$ cat src/rtl/pc_sequencer.sv
// Fetch PC sequencer: BOOT/RUN/PEND state machine with trap > jump > branch redirects.
// Optional macro PC_ALIGN_CHECK_EN rejects misaligned targets instead of masking them.
module pc_sequencer #(
    parameter int          XLEN         = 32,
    parameter logic [31:0] RESET_VECTOR = 32'h0000_0000
) (
    input  logic            clk,
    input  logic            rst_n,
    input  logic            fetch_ready_i,
    input  logic            stall_i,
    input  logic            branch_i,
    input  logic [XLEN-1:0] branch_target_i,
    input  logic            jump_i,
    input  logic [XLEN-1:0] jump_target_i,
    input  logic            trap_i,
    input  logic [XLEN-1:0] trap_vector_i,
    output logic [XLEN-1:0] pc_o,
    output logic            pc_valid_o,
    output logic [XLEN-1:0] pc_plus4_o,
    output logic            misalign_o
);

    localparam logic [XLEN-1:0] RST_PC = XLEN'(RESET_VECTOR);

    typedef enum logic [1:0] {
        ST_BOOT = 2'b00,
        ST_RUN  = 2'b01,
        ST_PEND = 2'b10
    } state_t;

    state_t          r_state;
    state_t          w_nxt_state;
    logic [XLEN-1:0] r_pc;
    logic [XLEN-1:0] w_nxt_pc;
    logic [XLEN-1:0] r_pending;
    logic [XLEN-1:0] w_nxt_pending;
    logic            r_valid;
    logic            w_sel;
    logic            w_bad;
    logic [XLEN-1:0] w_tgt_raw;
    logic [XLEN-1:0] w_tgt;
    logic            w_take_trap;
    logic            w_take_redir;
    logic            w_advance;

    function automatic logic [XLEN-1:0] word_align(input logic [XLEN-1:0] addr);
        return addr & ~XLEN'(3);
    endfunction

    // Select the highest-priority request and its raw target; BOOT only honours traps.
    always_comb begin
        w_tgt_raw = branch_target_i;
        w_sel     = 1'b0;
        if (trap_i) begin
            w_tgt_raw = trap_vector_i;
            w_sel     = 1'b1;
        end else if ((r_state != ST_BOOT) && jump_i) begin
            w_tgt_raw = jump_target_i;
            w_sel     = 1'b1;
        end else if ((r_state != ST_BOOT) && branch_i) begin
            w_tgt_raw = branch_target_i;
            w_sel     = 1'b1;
        end else begin
            w_sel     = 1'b0;
        end
    end

`ifdef PC_ALIGN_CHECK_EN
    assign w_bad = w_sel & (w_tgt_raw[1:0] != 2'b00);
    assign w_tgt = w_tgt_raw;
`else
    assign w_bad = 1'b0;
    assign w_tgt = word_align(w_tgt_raw);
`endif

    // A rejected target behaves exactly like no request at all.
    assign w_take_trap  = trap_i & w_sel & ~w_bad;
    assign w_take_redir = ~trap_i & w_sel & ~w_bad;
    assign w_advance    = r_valid & fetch_ready_i & ~stall_i;

    // Next-state, next-PC and pending-target selection.
    always_comb begin
        w_nxt_state   = r_state;
        w_nxt_pc      = r_pc;
        w_nxt_pending = r_pending;
        case (r_state)
            ST_BOOT: begin
                w_nxt_state = ST_RUN;
                if (w_take_trap) begin
                    w_nxt_pc      = w_tgt;
                    w_nxt_pending = '0;
                end else begin
                    w_nxt_pc      = r_pc;
                end
            end
            ST_RUN, ST_PEND: begin
                if (w_take_trap) begin
                    w_nxt_pc      = w_tgt;
                    w_nxt_pending = '0;
                    w_nxt_state   = ST_RUN;
                end else if (w_advance) begin
                    if (w_take_redir) begin
                        w_nxt_pc = w_tgt;
                    end else if (r_state == ST_PEND) begin
                        w_nxt_pc = r_pending;
                    end else begin
                        w_nxt_pc = r_pc + XLEN'(4);
                    end
                    w_nxt_pending = '0;
                    w_nxt_state   = ST_RUN;
                end else if (w_take_redir) begin
                    w_nxt_pending = w_tgt;
                    w_nxt_state   = ST_PEND;
                end else begin
                    w_nxt_state   = r_state;
                end
            end
            default: begin
                w_nxt_state   = ST_BOOT;
                w_nxt_pc      = RST_PC;
                w_nxt_pending = '0;
            end
        endcase
    end

    // State, PC, pending target and valid flag registers.
    always_ff @(posedge clk or negedge rst_n) begin
        if (!rst_n) begin
            r_state   <= ST_BOOT;
            r_pc      <= RST_PC;
            r_pending <= '0;
            r_valid   <= 1'b0;
        end else begin
            r_state   <= w_nxt_state;
            r_pc      <= w_nxt_pc;
            r_pending <= w_nxt_pending;
            r_valid   <= (w_nxt_state != ST_BOOT);
        end
    end

`ifdef PC_ALIGN_CHECK_EN
    logic r_misalign;

    // One-cycle pulse for each rejected target.
    always_ff @(posedge clk or negedge rst_n) begin
        if (!rst_n) begin
            r_misalign <= 1'b0;
        end else begin
            r_misalign <= w_bad;
        end
    end

    assign misalign_o = r_misalign;
`else
    assign misalign_o = 1'b0;
`endif

    assign pc_o       = r_pc;
    assign pc_valid_o = r_valid;
    assign pc_plus4_o = r_pc + XLEN'(4);

endmodule

$ cat config.mk
export PLATFORM = asap7
export DESIGN_NAME = pc_sequencer
export DESIGN_NICKNAME = d
export VERILOG_FILES = /design/src/rtl/pc_sequencer.sv
export SDC_FILE = /design/constraint.sdc
export NUM_CORES = 1
export LEC_CHECK = 0
export BUFFER_PORTS_ARGS = -buffer_cell BUFx2_ASAP7_75t_R
export CAP_MARGIN = 20
export CORE_ASPECT_RATIO = 1.4
export CORE_UTILIZATION = 30
export CORNER = BC
export DETAILED_ROUTE_END_ITERATION = 10
export HOLD_SLACK_MARGIN = 8.0
export PLACE_DENSITY = 0.61
export SYNTH_ARGS = -nofsm -noshare
export SYNTH_HDL_FRONTEND = slang
export SYNTH_SLANG_ARGS = --single-unit
export TNS_END_PERCENT = 1
$ cat constraint.sdc
# times in ps, capacitances in fF
create_clock -name clk -period 280 [get_ports clk]
set_input_delay 42 -clock clk [delete_from_list [all_inputs] [get_ports clk]]
set_output_delay 42 -clock clk [all_outputs]
set_load 1 [all_outputs]
# After elaboration in Yosys (flattened, before gate mapping)
# Index checks and enable logic that the tools add are counted.
[classes] n_bitwise=6 reduce_logical=8 n_addsub=1 mux=20 n_eq_ne=5
[op_table] cell="two-way mux 32 bit" count=11
[op_table] cell="case mux 32 bit (2 select lines)" count=2
[op_table] cell="adder 32 x 3 -> 32 bit (second input constant)" count=1
[op_table] cell="two-way mux 2 bit" count=3
[op_table] cell="AND 1 bit" count=4
[op_table] cell="inequality test 4 bit (second input constant)" count=1
[op_table] cell="case mux 2 bit (2 select lines)" count=1
[op_table] cell="AND reduction 2 bit" count=2
[op_table] cell="nonzero test 2 bit" count=2
[op_table] cell="two-way mux 1 bit" count=3
[op_table] cell="inequality test 3 bit (second input constant)" count=1
[op_table] cell="equality test 2 x 1 -> 1 bit (second input constant)" count=1
[op_table] cell="equality test 2 bit (second input constant)" count=1
[op_table] cell="logical AND 1 bit" count=2
[op_table] cell="zero test 2 bit" count=1
[op_table] cell="inequality test 2 bit (second input constant)" count=1
[op_table] cell="NOT 1 bit" count=2
[op_table] cell="OR reduction 2 bit" count=1
[word_totals] inputBits=103 regBits=67 out_inout_bits=66

# Longest topological paths before layout
# Gate-level depths: netlist of the first run.
[logic_depth] ltp_word=11 ltp_mapped=8 depth_no_buf=6

# Worst setup path after synthesis of the first run
# Ideal clock, no wire load.
[synth_path] path_type="register -> output" from="register r_pc[2] (netlist: pc_o[2])" to="output pc_plus4_o[14]" t_required_ps=238.0 arrival_ps=189.9 path_stages_with_launch=6 path_buffers=1 setup_slack_ps=48.1 cell_sequence="DFFASRHQNx1 OR5x1 OR3x1 BUFx6f OR4x1 AND2x2"
[synth_between] elab_chain_cells=1
[synth_rtl] item="from (decl)" line="33" source="logic [XLEN-1:0] r_pc;"
[synth_rtl] item="from (signal assigned)" line="135" source="r_pc <= w_nxt_pc;"
[synth_rtl] item="adder 32 x 3 -> 32 bit" line="160" source="assign pc_plus4_o = r_pc + XLEN'(4);"
[synth_rtl] item="to (decl)" line="19" source="output logic [XLEN-1:0] pc_plus4_o,"
# Every way passes these cells.

# Worst setup path after layout of the first run
[layout_path] from="register r_pc[2] (netlist: pc_o[2])" to="output pc_plus4_o[21]"
# The elaborated chain is that of the path after synthesis.

==> impl_metrics.toml, run 1 <==
[timing]
layout_worst_path_cycle_share_pct = 104
finalSetupViolCount = 19
max_freq_ghz = 3.44
tns_ps = -126
rsz0062_at_grt = "yes"
fin_ws_ps = -11.0
layout_min_cycle_time_ps = 291
maxSlewHeadroom_pct = 64.4
hold_viol_final = 0
slew_viol_final = 0
tightest_slew_ps = 114
finClkSkew_ps = 3.24

[yosys]
yosysWarnings = 1
ys_ff_latch = 63
postSynth.asyncResetShare_pct = 100
avgSynthCellArea_um2 = 0.122
netlist-cell-type-count = 35
netlist_instances = 614
synthesis.area_um2 = 75.1
seq_area_frac_synth_pct = 31.8
ys.flop_type = "DFFASRHQNx1"

[clock_network]
htreeDepth = 3
cts_buffers = 9
cts.path.max_buffers = 2
clk_latency_ps = 47
cts_tree = "built"
clock-sinks = 63
clkTransAtPathRegs_ps = 16
clockRootBuffer = "BUFx4"

[floorplan]
rows = 69
die_h_um = 20.7
start_util_pct = 30.2
io_pins = 169
die_x_um = 15.4
core_um2 = 248
die-area_um2 = 319

[placement]
routabilityCongestion = 0.566
place_area_um2 = 92.7
placed_cells = 958
place_ws_ps = 22.2
hpwl_mm = 1.84
numPortBuffers = 157

[route]
drt_wl_total_mm = 2.38
ant_nets = 0
drc = 0
drt-vias-per-instance = 6.93
detail_route.wl_per_cell_um = 2.38
drt_iter0_markers = 161
firstDrtPassIters = 3
vias = 6944

[finish]
mostFrequentLayoutCells = "BUFx2, AO21x1, AND3x1"
antenna_cells = 0
fin_util_pct = 39.2
drive_gt1_share_pct = 41.3
final_common_cell = "BUFx2"
final_cells = 1002
post-route-cell-area_um2 = 97.4
fin_nets = 962
area_growth_pct = 29.7

[worst_setup_path]
crit_path_end_kind = "primary output"
max_stage_delay_ps = 50
cp.required_ps = 238
reg2reg_from = "r_state[1]$_DFF_PN0_"
cpMaxStageDelayCell = "DFFASRHQNx1"
worstSetupPathType = "reg2out"
startpoint = "pc_o[2]$_DFFE_PN0P_"
cp_cell_sequence = "OR5x1 > BUFx3 > OR3x2 > OR3x1 > XNOR2x2 > BUFx3"
crit_top_cell = "BUFx3"
arrival_ps = 249
path_max_fanout = 4
worst_setup_path_start_kind = "flip-flop"

[power_and_ir_drop]
max-vdd-ir-drop_v = 0.00374
leakage_nw = 51.9
p_per_area_nw_per_um2 = 19400

[global_routing]
gr-usage-all-layers_pct = 8.84
grt_pass1_wl_mm = 3.45
grt_max_degree = 36
gr-total-overflow = 0
grt_pass1_vias = 6145

[min_path]
hp-class = "in2async"

[outcome]
violations = "negative setup slack"
status = "finished, violations left"

[flow_run]
maxCapViolations = 0
## cells by family after synthesis
group / count (synthesis) / synth area share [%]
simple gates: 200 / 24.1
xor+xnor: 17 / 3.63
compound gates: 211 / 31.0
fa+ha+maj: 1 / 0.175
other cells: 2 / 0.116
flops: 63 / 31.8
buf+inv: 120 / 9.14
## synthesized netlist by cell type (4+ instances only)
master | number | area (um^2)
AO21x1 | 73 | 6.39
AND3x1 | 72 | 6.30
INVx1 | 70 | 3.06
DFFASRHQNx1 | 63 | 23.9
BUFx2 | 45 | 3.28
OA21x2 | 45 | 4.59
AOI21x1 | 24 | 2.80
NOR2x1 | 23 | 2.01
OR3x1 | 23 | 2.01
OR4x1 | 22 | 2.25
AND2x2 | 20 | 1.75
NAND2x1 | 20 | 1.75
OAI21x1 | 20 | 2.33
XNOR2x2 | 15 | 2.41
OA211x2 | 14 | 1.63
OR2x2 | 10 | 0.875
AO221x1 | 9 | 1.31
AOI211x1 | 9 | 1.57
OA22x2 | 8 | 1.17
OR5x1 | 5 | 0.583
AND4x1 | 4 | 0.408
## through the flow
stage | total power [mW] | hold slack, ps
finish | 1.89 | 19.5
global route | 1.96 | 17.7
CTS | 1.84 | 9.10
detailed placement | 1.53 | 38.4
global placement | 1.53 | 38.2
floorplan | 1.21 | 25.1
## worst max-delay path, delay by kind of cell (launching register included)
kind	cells	cell delay, ps
XOR/XNOR	1	24
buffers and inverters	2	32
flip-flops	1	50
AND/OR/NAND/NOR	3	95
## worst paths after layout
path	endpoint	slack (ps)	cells after the start
max	pc_plus4_o[21]	-11	6
min	pc_o[7]$_DFFE_PN0P_	19	2
max reg2reg	r_pending[3]$_DFFE_PN0P_	23	7
min reg2reg	r_pending[4]$_DFFE_PN0P_	39	1
max in group asynchronous	r_pending[21]$_DFFE_PN0P_	193	3
min in group clk	pc_o[30]$_DFFE_PN0P_	22	4
## registers in the layout, summed over array words and instances, names as in the netlist
signal      cells
pc_o           30
r_pending      30
pc_valid_o      1
r_state         2
## per-layer routing
metal / share of wire (%) / GRT usage, % / wire length, um / up-vias
M7: 0 / 0 / 0 / -
M6: 0 / 0 / 0 / 0
M5: 4.9 / 3.36 / 116 / 0
M4: 9.0 / 2.32 / 214 / 110
M3: 50 / 17.6 / 1200 / 486
M2: 36 / 19.8 / 852 / 3758
M1: - / - / - / 2590
## final cells by class
class	count	area, um^2
clock buffers	15	1.98
clock inverters	1	0.0729
fillers	1370	151
inverters	70	3.06
multi-input cells	431	44.6
flip-flops and latches	63	23.9
well taps	138	4.02
tie cells	68	2.97
repair buffers	216	16.9
## timing repair
action | 4_1_cts | 5_1_grt
gates resized for setup | 5 | 7
cloned | 0 | 2
pin swaps | 10 | 17
endpoints found under the setup margin | 22 | 21
setup buffers | 4 | 21
hold buffers | 0 | 1
endpoints found under the hold margin | 0 | 1
## where the power goes
group / internal, mW / leakage [nW] / switching [mW] / total (mW)
combinational: 0.572 / 43.2 / 0.531 / 1.10
clock: 0.178 / 1.69 / 0.129 / 0.307
sequential: 0.395 / 7.00 / 0.0843 / 0.479
(Power assumes the default switching activity.)
==> inputs of run 2 (changes only) <==
clock period = 365 ps   (was 280 ps; I/O delays follow)
==> run 2 against run 1 <==
  * Non-clock buffer count decreased by 43
  * Global-route usage decreased by 0.17 points
  * The run now ends clean
  * Largest cell class unchanged
  * Worst setup slack better by 25 ps
  * Wire length shrank 4.0%
  * Core utilization decreased by 1.7 points
==> impl_metrics.toml, run 2 (same netlist as run 1, synthesis figures left out) <==
[finish]
final_common_cell = "BUFx2"
multiInputGateArea_um2 = 44.3
mostFrequentLayoutCells = "BUFx2, AO21x1, AND3x1"
drive_gt1_share_pct = 37.6
fillCellCount = 1319
fin_util_pct = 37.5
antenna_cells = 0
seq_area_um2 = 23.9
fin_nets = 917
area_growth_pct = 24.0

[global_routing]
grt_max_degree = 64
grt_pass1_wl_mm = 3.40
gr-usage-all-layers_pct = 8.67
gr-total-overflow = 0
grt_pass1_vias = 6150

[timing]
finalSetupViolCount = 0
rsz0062_at_grt = "no"
tightest_slew_ps = 251
maxSlewHeadroom_pct = 21.6
tns_ps = 0
max_freq_ghz = 2.85
layout_worst_path_cycle_share_pct = 96.2
finClkSkew_ps = 3.21
hold_viol_final = 0
layout_min_cycle_time_ps = 351
holdWs_ps = 33.6
slew_viol_final = 0
fin_ws_ps = 13.8

[placement]
routabilityCongestion = 0.583
place_ws_ps = 71.3
numPortBuffers = 157
hpwl_mm = 1.80

[clock_network]
clock-sinks = 63
cts_hold_buf = 0
cts.path.max_buffers = 2
htreeDepth = 3
clkTransAtPathRegs_ps = 19
clk_latency_ps = 48
cts_tree = "built"
postCtsSetupRepairBufs = 0
cts_buffers = 9
cts_resized = 0
clockRootBuffer = "BUFx4"

[route]
firstDrtPassIters = 4
drt_wl_total_mm = 2.29
drt_iter0_markers = 155
ant_nets = 0
drt-vias-per-instance = 7.01
detail_route.wl_per_cell_um = 2.39
vias = 6704
drc = 0

[floorplan]
die_h_um = 20.7
io_pins = 169
rows = 69
start_util_pct = 30.2
core_um2 = 248
die_x_um = 15.4
die-area_um2 = 319

[worst_setup_path]
worst_setup_path_start_kind = "flip-flop"
cp_num_buf_inv = 1
path_max_fanout = 12
worstSetupPathType = "reg2out"
arrival_ps = 296
cpMaxStageDelayCell = "DFFASRHQNx1"
max_stage_delay_ps = 61
crit_path_end_kind = "primary output"
cp_top_family = "simple AND/OR/NAND/NOR gates"
cp.required_ps = 310
cp_cell_sequence = "OR5x1 > OR3x1 > OR4x1 > XNOR2x2 > BUFx2"
regToRegSetupSlack_ps = 74

[power_and_ir_drop]
leakage_nw = 46.9
total_power_mw = 1.37
max-vdd-ir-drop_v = 0.00237
p_per_area_nw_per_um2 = 14700

[outcome]
status = "completed"

[min_path]
hp-class = "in2reg"

[flow_run]
maxCapViolations = 0
==> run 2: cell count changes in the layout (fill, tap and decap cells not counted), moves of 2 or more <==
| cell | before | now |
|---|---|---|
| BUFx2 | 153 | 157 |
| BUFx3 | 61 | 15 |
| BUFx6f | 3 | 1 |
| BUFx8 | 3 | 0 |
| INVx5 | 0 | 3 |
| OR3x1 | 21 | 23 |
| OR3x2 | 4 | 0 |
==> run 2: path summary, 6_finish.rpt <==
check,startpoint,to,cells after the start
max,pc_o[2]$_DFFE_PN0P_,pc_plus4_o[31],5
max in group asynchronous,rst_n,pc_o[20]$_DFFE_PN0P_,1
min reg2reg,r_pending[4]$_DFFE_PN0P_,r_pending[4]$_DFFE_PN0P_,1
max reg2reg,r_state[0]$_DFF_PN0_,r_pending[4]$_DFFE_PN0P_,7
min,branch_target_i[24],r_pending[24]$_DFFE_PN0P_,4
min in group asynchronous,rst_n,pc_o[7]$_DFFE_PN0P_,1
==> run 2: worst register-to-register path, delay by kind of cell (launching register included) <==
kind / cells / stage delay (ps)
simple gates: 3 / 88
xor+xnor: 1 / 38
flops: 1 / 68
compound gates: 2 / 51
buf+inv: 1 / 32
==> run 2: layout make-up <==
| cell class | instances | share of cell area (%) |
|---|---|---|
| inverter | 70 | 3.29 |
| clock inverter | 4 | 0.423 |
| tap | 138 | 4.32 |
| clock buffer | 12 | 1.74 |
| multi-input combinational | 429 | 47.5 |
| sequential | 63 | 25.6 |
| tie | 68 | 3.19 |
| timing repair buffer | 173 | 13.9 |
==> run 2: where the power goes <==
group          leakage, nW  internal, mW  switching, mW
Sequential            7.00         0.303         0.0930
Clock                 1.68         0.122          0.112
Combinational         38.2         0.382          0.359
Total                 46.9         0.807          0.564
==> run 2: metal layers <==
metal | vias to the layer above | global-route usage (%) | share of wire (%) | routed length, um
M7 | - | 0 | 0 | 0
M6 | 0 | 0 | 0 | 0
M5 | 2 | 3.41 | 5.5 | 125
M4 | 111 | 2.77 | 10 | 234
M3 | 492 | 17.2 | 49 | 1120
M2 | 3603 | 19.0 | 35 | 809
M1 | 2496 | - | - | -
==> run 2: through the flow <==
step                instance area [um^2]  cells
floorplan                           78.0    680
global placement                    91.1    941
CTS                                 93.1    957
detailed placement                  91.1    941
finish                              93.1    957
global route                        93.1    957
==> inputs of run 3 (changes only) <==
MAX_ROUTING_LAYER = M5   (was not set)
==> run 3 against run 2 <==
  * Global-route usage rose by 2.7 points
  * Flip-flop and latch count did not move
  * Sequential power barely moved
  * Cell count fell by 0.21%
  * Core utilization fell by 0.053 points
  * Hold slack improved by 1.3 ps
  * Clock skew rose by 0.30 ps
  * Count of clock-buffer cells in the layout rose by 3
  * Worst setup slack improved by 2.9 ps
  * Power barely moved
  * Largest power group unchanged
==> impl_metrics.toml, run 3 (same netlist as run 1, synthesis figures left out) <==
[route]
dr_wl_m4_um = 194
drt-vias-per-instance = 6.89
detail_route.wl_per_cell_um = 2.39
drt_iter0_markers = 159
firstDrtPassIters = 4
ant_nets = 0
wl_m3_mm = 1.12
vias = 6584
drc = 0
drt_wl_total_mm = 2.29
m2_length_um = 842

[timing]
rsz0062_at_grt = "no"
tightest_slew_ps = 236
max_freq_ghz = 2.87
maxSlewHeadroom_pct = 26.3
hold_viol_final = 0
layout_worst_path_cycle_share_pct = 95.4
finClkSkew_ps = 3.51
tns_ps = 0
slew_viol_final = 0
finalSetupViolCount = 0
layout_min_cycle_time_ps = 348

[power_and_ir_drop]
max-vdd-ir-drop_v = 0.00295
p_per_area_nw_per_um2 = 14700
leakage_nw = 46.8
total_power_mw = 1.37

[global_routing]
grt_pass1_vias = 6169
grt_max_degree = 64
gr-usage-all-layers_pct = 11.4
grt_pass1_wl_mm = 3.43
gr-total-overflow = 0

[floorplan]
rows = 69
core_um2 = 248
die_h_um = 20.7
die_x_um = 15.4
die-area_um2 = 319
start_util_pct = 30.2
io_pins = 169

[min_path]
hold_path.startpoint = "trap_vector_i[30]"
hp-class = "in2reg"
hold_end = "pc_o[30]$_DFFE_PN0P_"
hold_path_depth = 4

[clock_network]
cts_resized = 0
cts_hold_buf = 0
cts_buffers = 9
clkTransAtPathRegs_ps = 18
postCtsSetupRepairBufs = 0
cts.path.max_buffers = 2
clockRootBuffer = "BUFx4"
clock-sinks = 63
htreeDepth = 3
clk_latency_ps = 48
cts_tree = "built"

[worst_setup_path]
worst_r2r_path_depth = 7
r2r-end = "r_pending[3]$_DFFE_PN0P_"
arrival_ps = 294
cp.required_ps = 310
crit_path_end_kind = "primary output"
path_max_fanout = 12
reg2reg_from = "r_state[0]$_DFF_PN0_"
worstSetupPathType = "reg2out"
regToRegSetupSlack_ps = 75
worst_setup_path_start_kind = "flip-flop"

[finish]
drive_gt1_share_pct = 37.5
final_common_cell = "BUFx2"
area_growth_pct = 23.8
post-route-cell-area_um2 = 93.0
fin_nets = 915
antenna_cells = 0
final_cells = 955
mostFrequentLayoutCells = "BUFx2, AO21x1, AND3x1"

[placement]
place_area_um2 = 90.9
routabilityCongestion = 0.631
hpwl_mm = 1.79
numPortBuffers = 157
placed_cells = 939

[flow_run]
maxCapViolations = 0

[outcome]
status = "completed"
run 3: cell types whose count changed in the layout (fill, tap and decap cells not counted):
cell    previous run  this run
INVx5              3         0
BUFx2            157       158
BUFx12             3         2
INVx3              0         1
BUFx8              0         3
BUFx3             15        13
INVx4              1         0
run 3: metal layers:
metal  part of all wire [%]  vias to the layer above  GRT usage, %
M1                        -                     2492             -
M2                       37                     3553          19.3
M3                       49                      414          17.5
M4                      8.5                      125          2.33
M5                      5.7                        0          3.43
M6                        0                        0             -
M7                        0                        -             -
run 3: report_power, final:
part	switching (mW)	internal (mW)	total [mW]
Combinational	0.357	0.380	0.737
Sequential	0.0933	0.304	0.397
Clock	0.0993	0.137	0.236
run 3: per-stage QoR:
stage / worst slack, ps / hold slack (ps) / util [%]
2_1_floorplan: 120 / 36.9 / -
3_3_place_gp: 72.2 / 38.3 / 36.6
3_5_place_dp: 70.4 / 38.3 / 36.6
4_1_cts: 17.2 / 33.2 / 37.4
5_1_grt: 6.64 / 32.1 / 37.4
6_report: 16.7 / 34.9 / 37.4
run 3: worst max path at each step:
stage,start,to,cells after the start
global route,pc_o[2]$_DFFE_PN0P_,pc_plus4_o[31],5
floorplan,pc_o[2]$_DFFE_PN0P_,pc_plus4_o[14],5
finish,pc_o[2]$_DFFE_PN0P_,pc_plus4_o[31],5
CTS,pc_o[2]$_DFFE_PN0P_,pc_plus4_o[31],5
detailed placement,pc_o[2]$_DFFE_PN0P_,pc_plus4_o[31],5
global placement,pc_o[2]$_DFFE_PN0P_,pc_plus4_o[31],5
run 3: layout make-up:
type / instances / area, um^2
Timing Repair Buffer: 171 / 12.7
Clock buffer: 15 / 1.98
Multi-Input combinational cell: 429 / 44.3
Sequential cell: 63 / 23.9
Inverter: 70 / 3.06
Tap cell: 138 / 4.02
Tie cell: 68 / 2.97
Clock inverter: 1 / 0.0729
Fill cell: 1346 / 155
run 3: worst max-delay path, stage by stage (launching register included):
cell	delay (ps)
DFFASRHQNx1	61
OR5x1	43
OR3x1	50
OR4x1	45
XNOR2x2	26
BUFx2	14
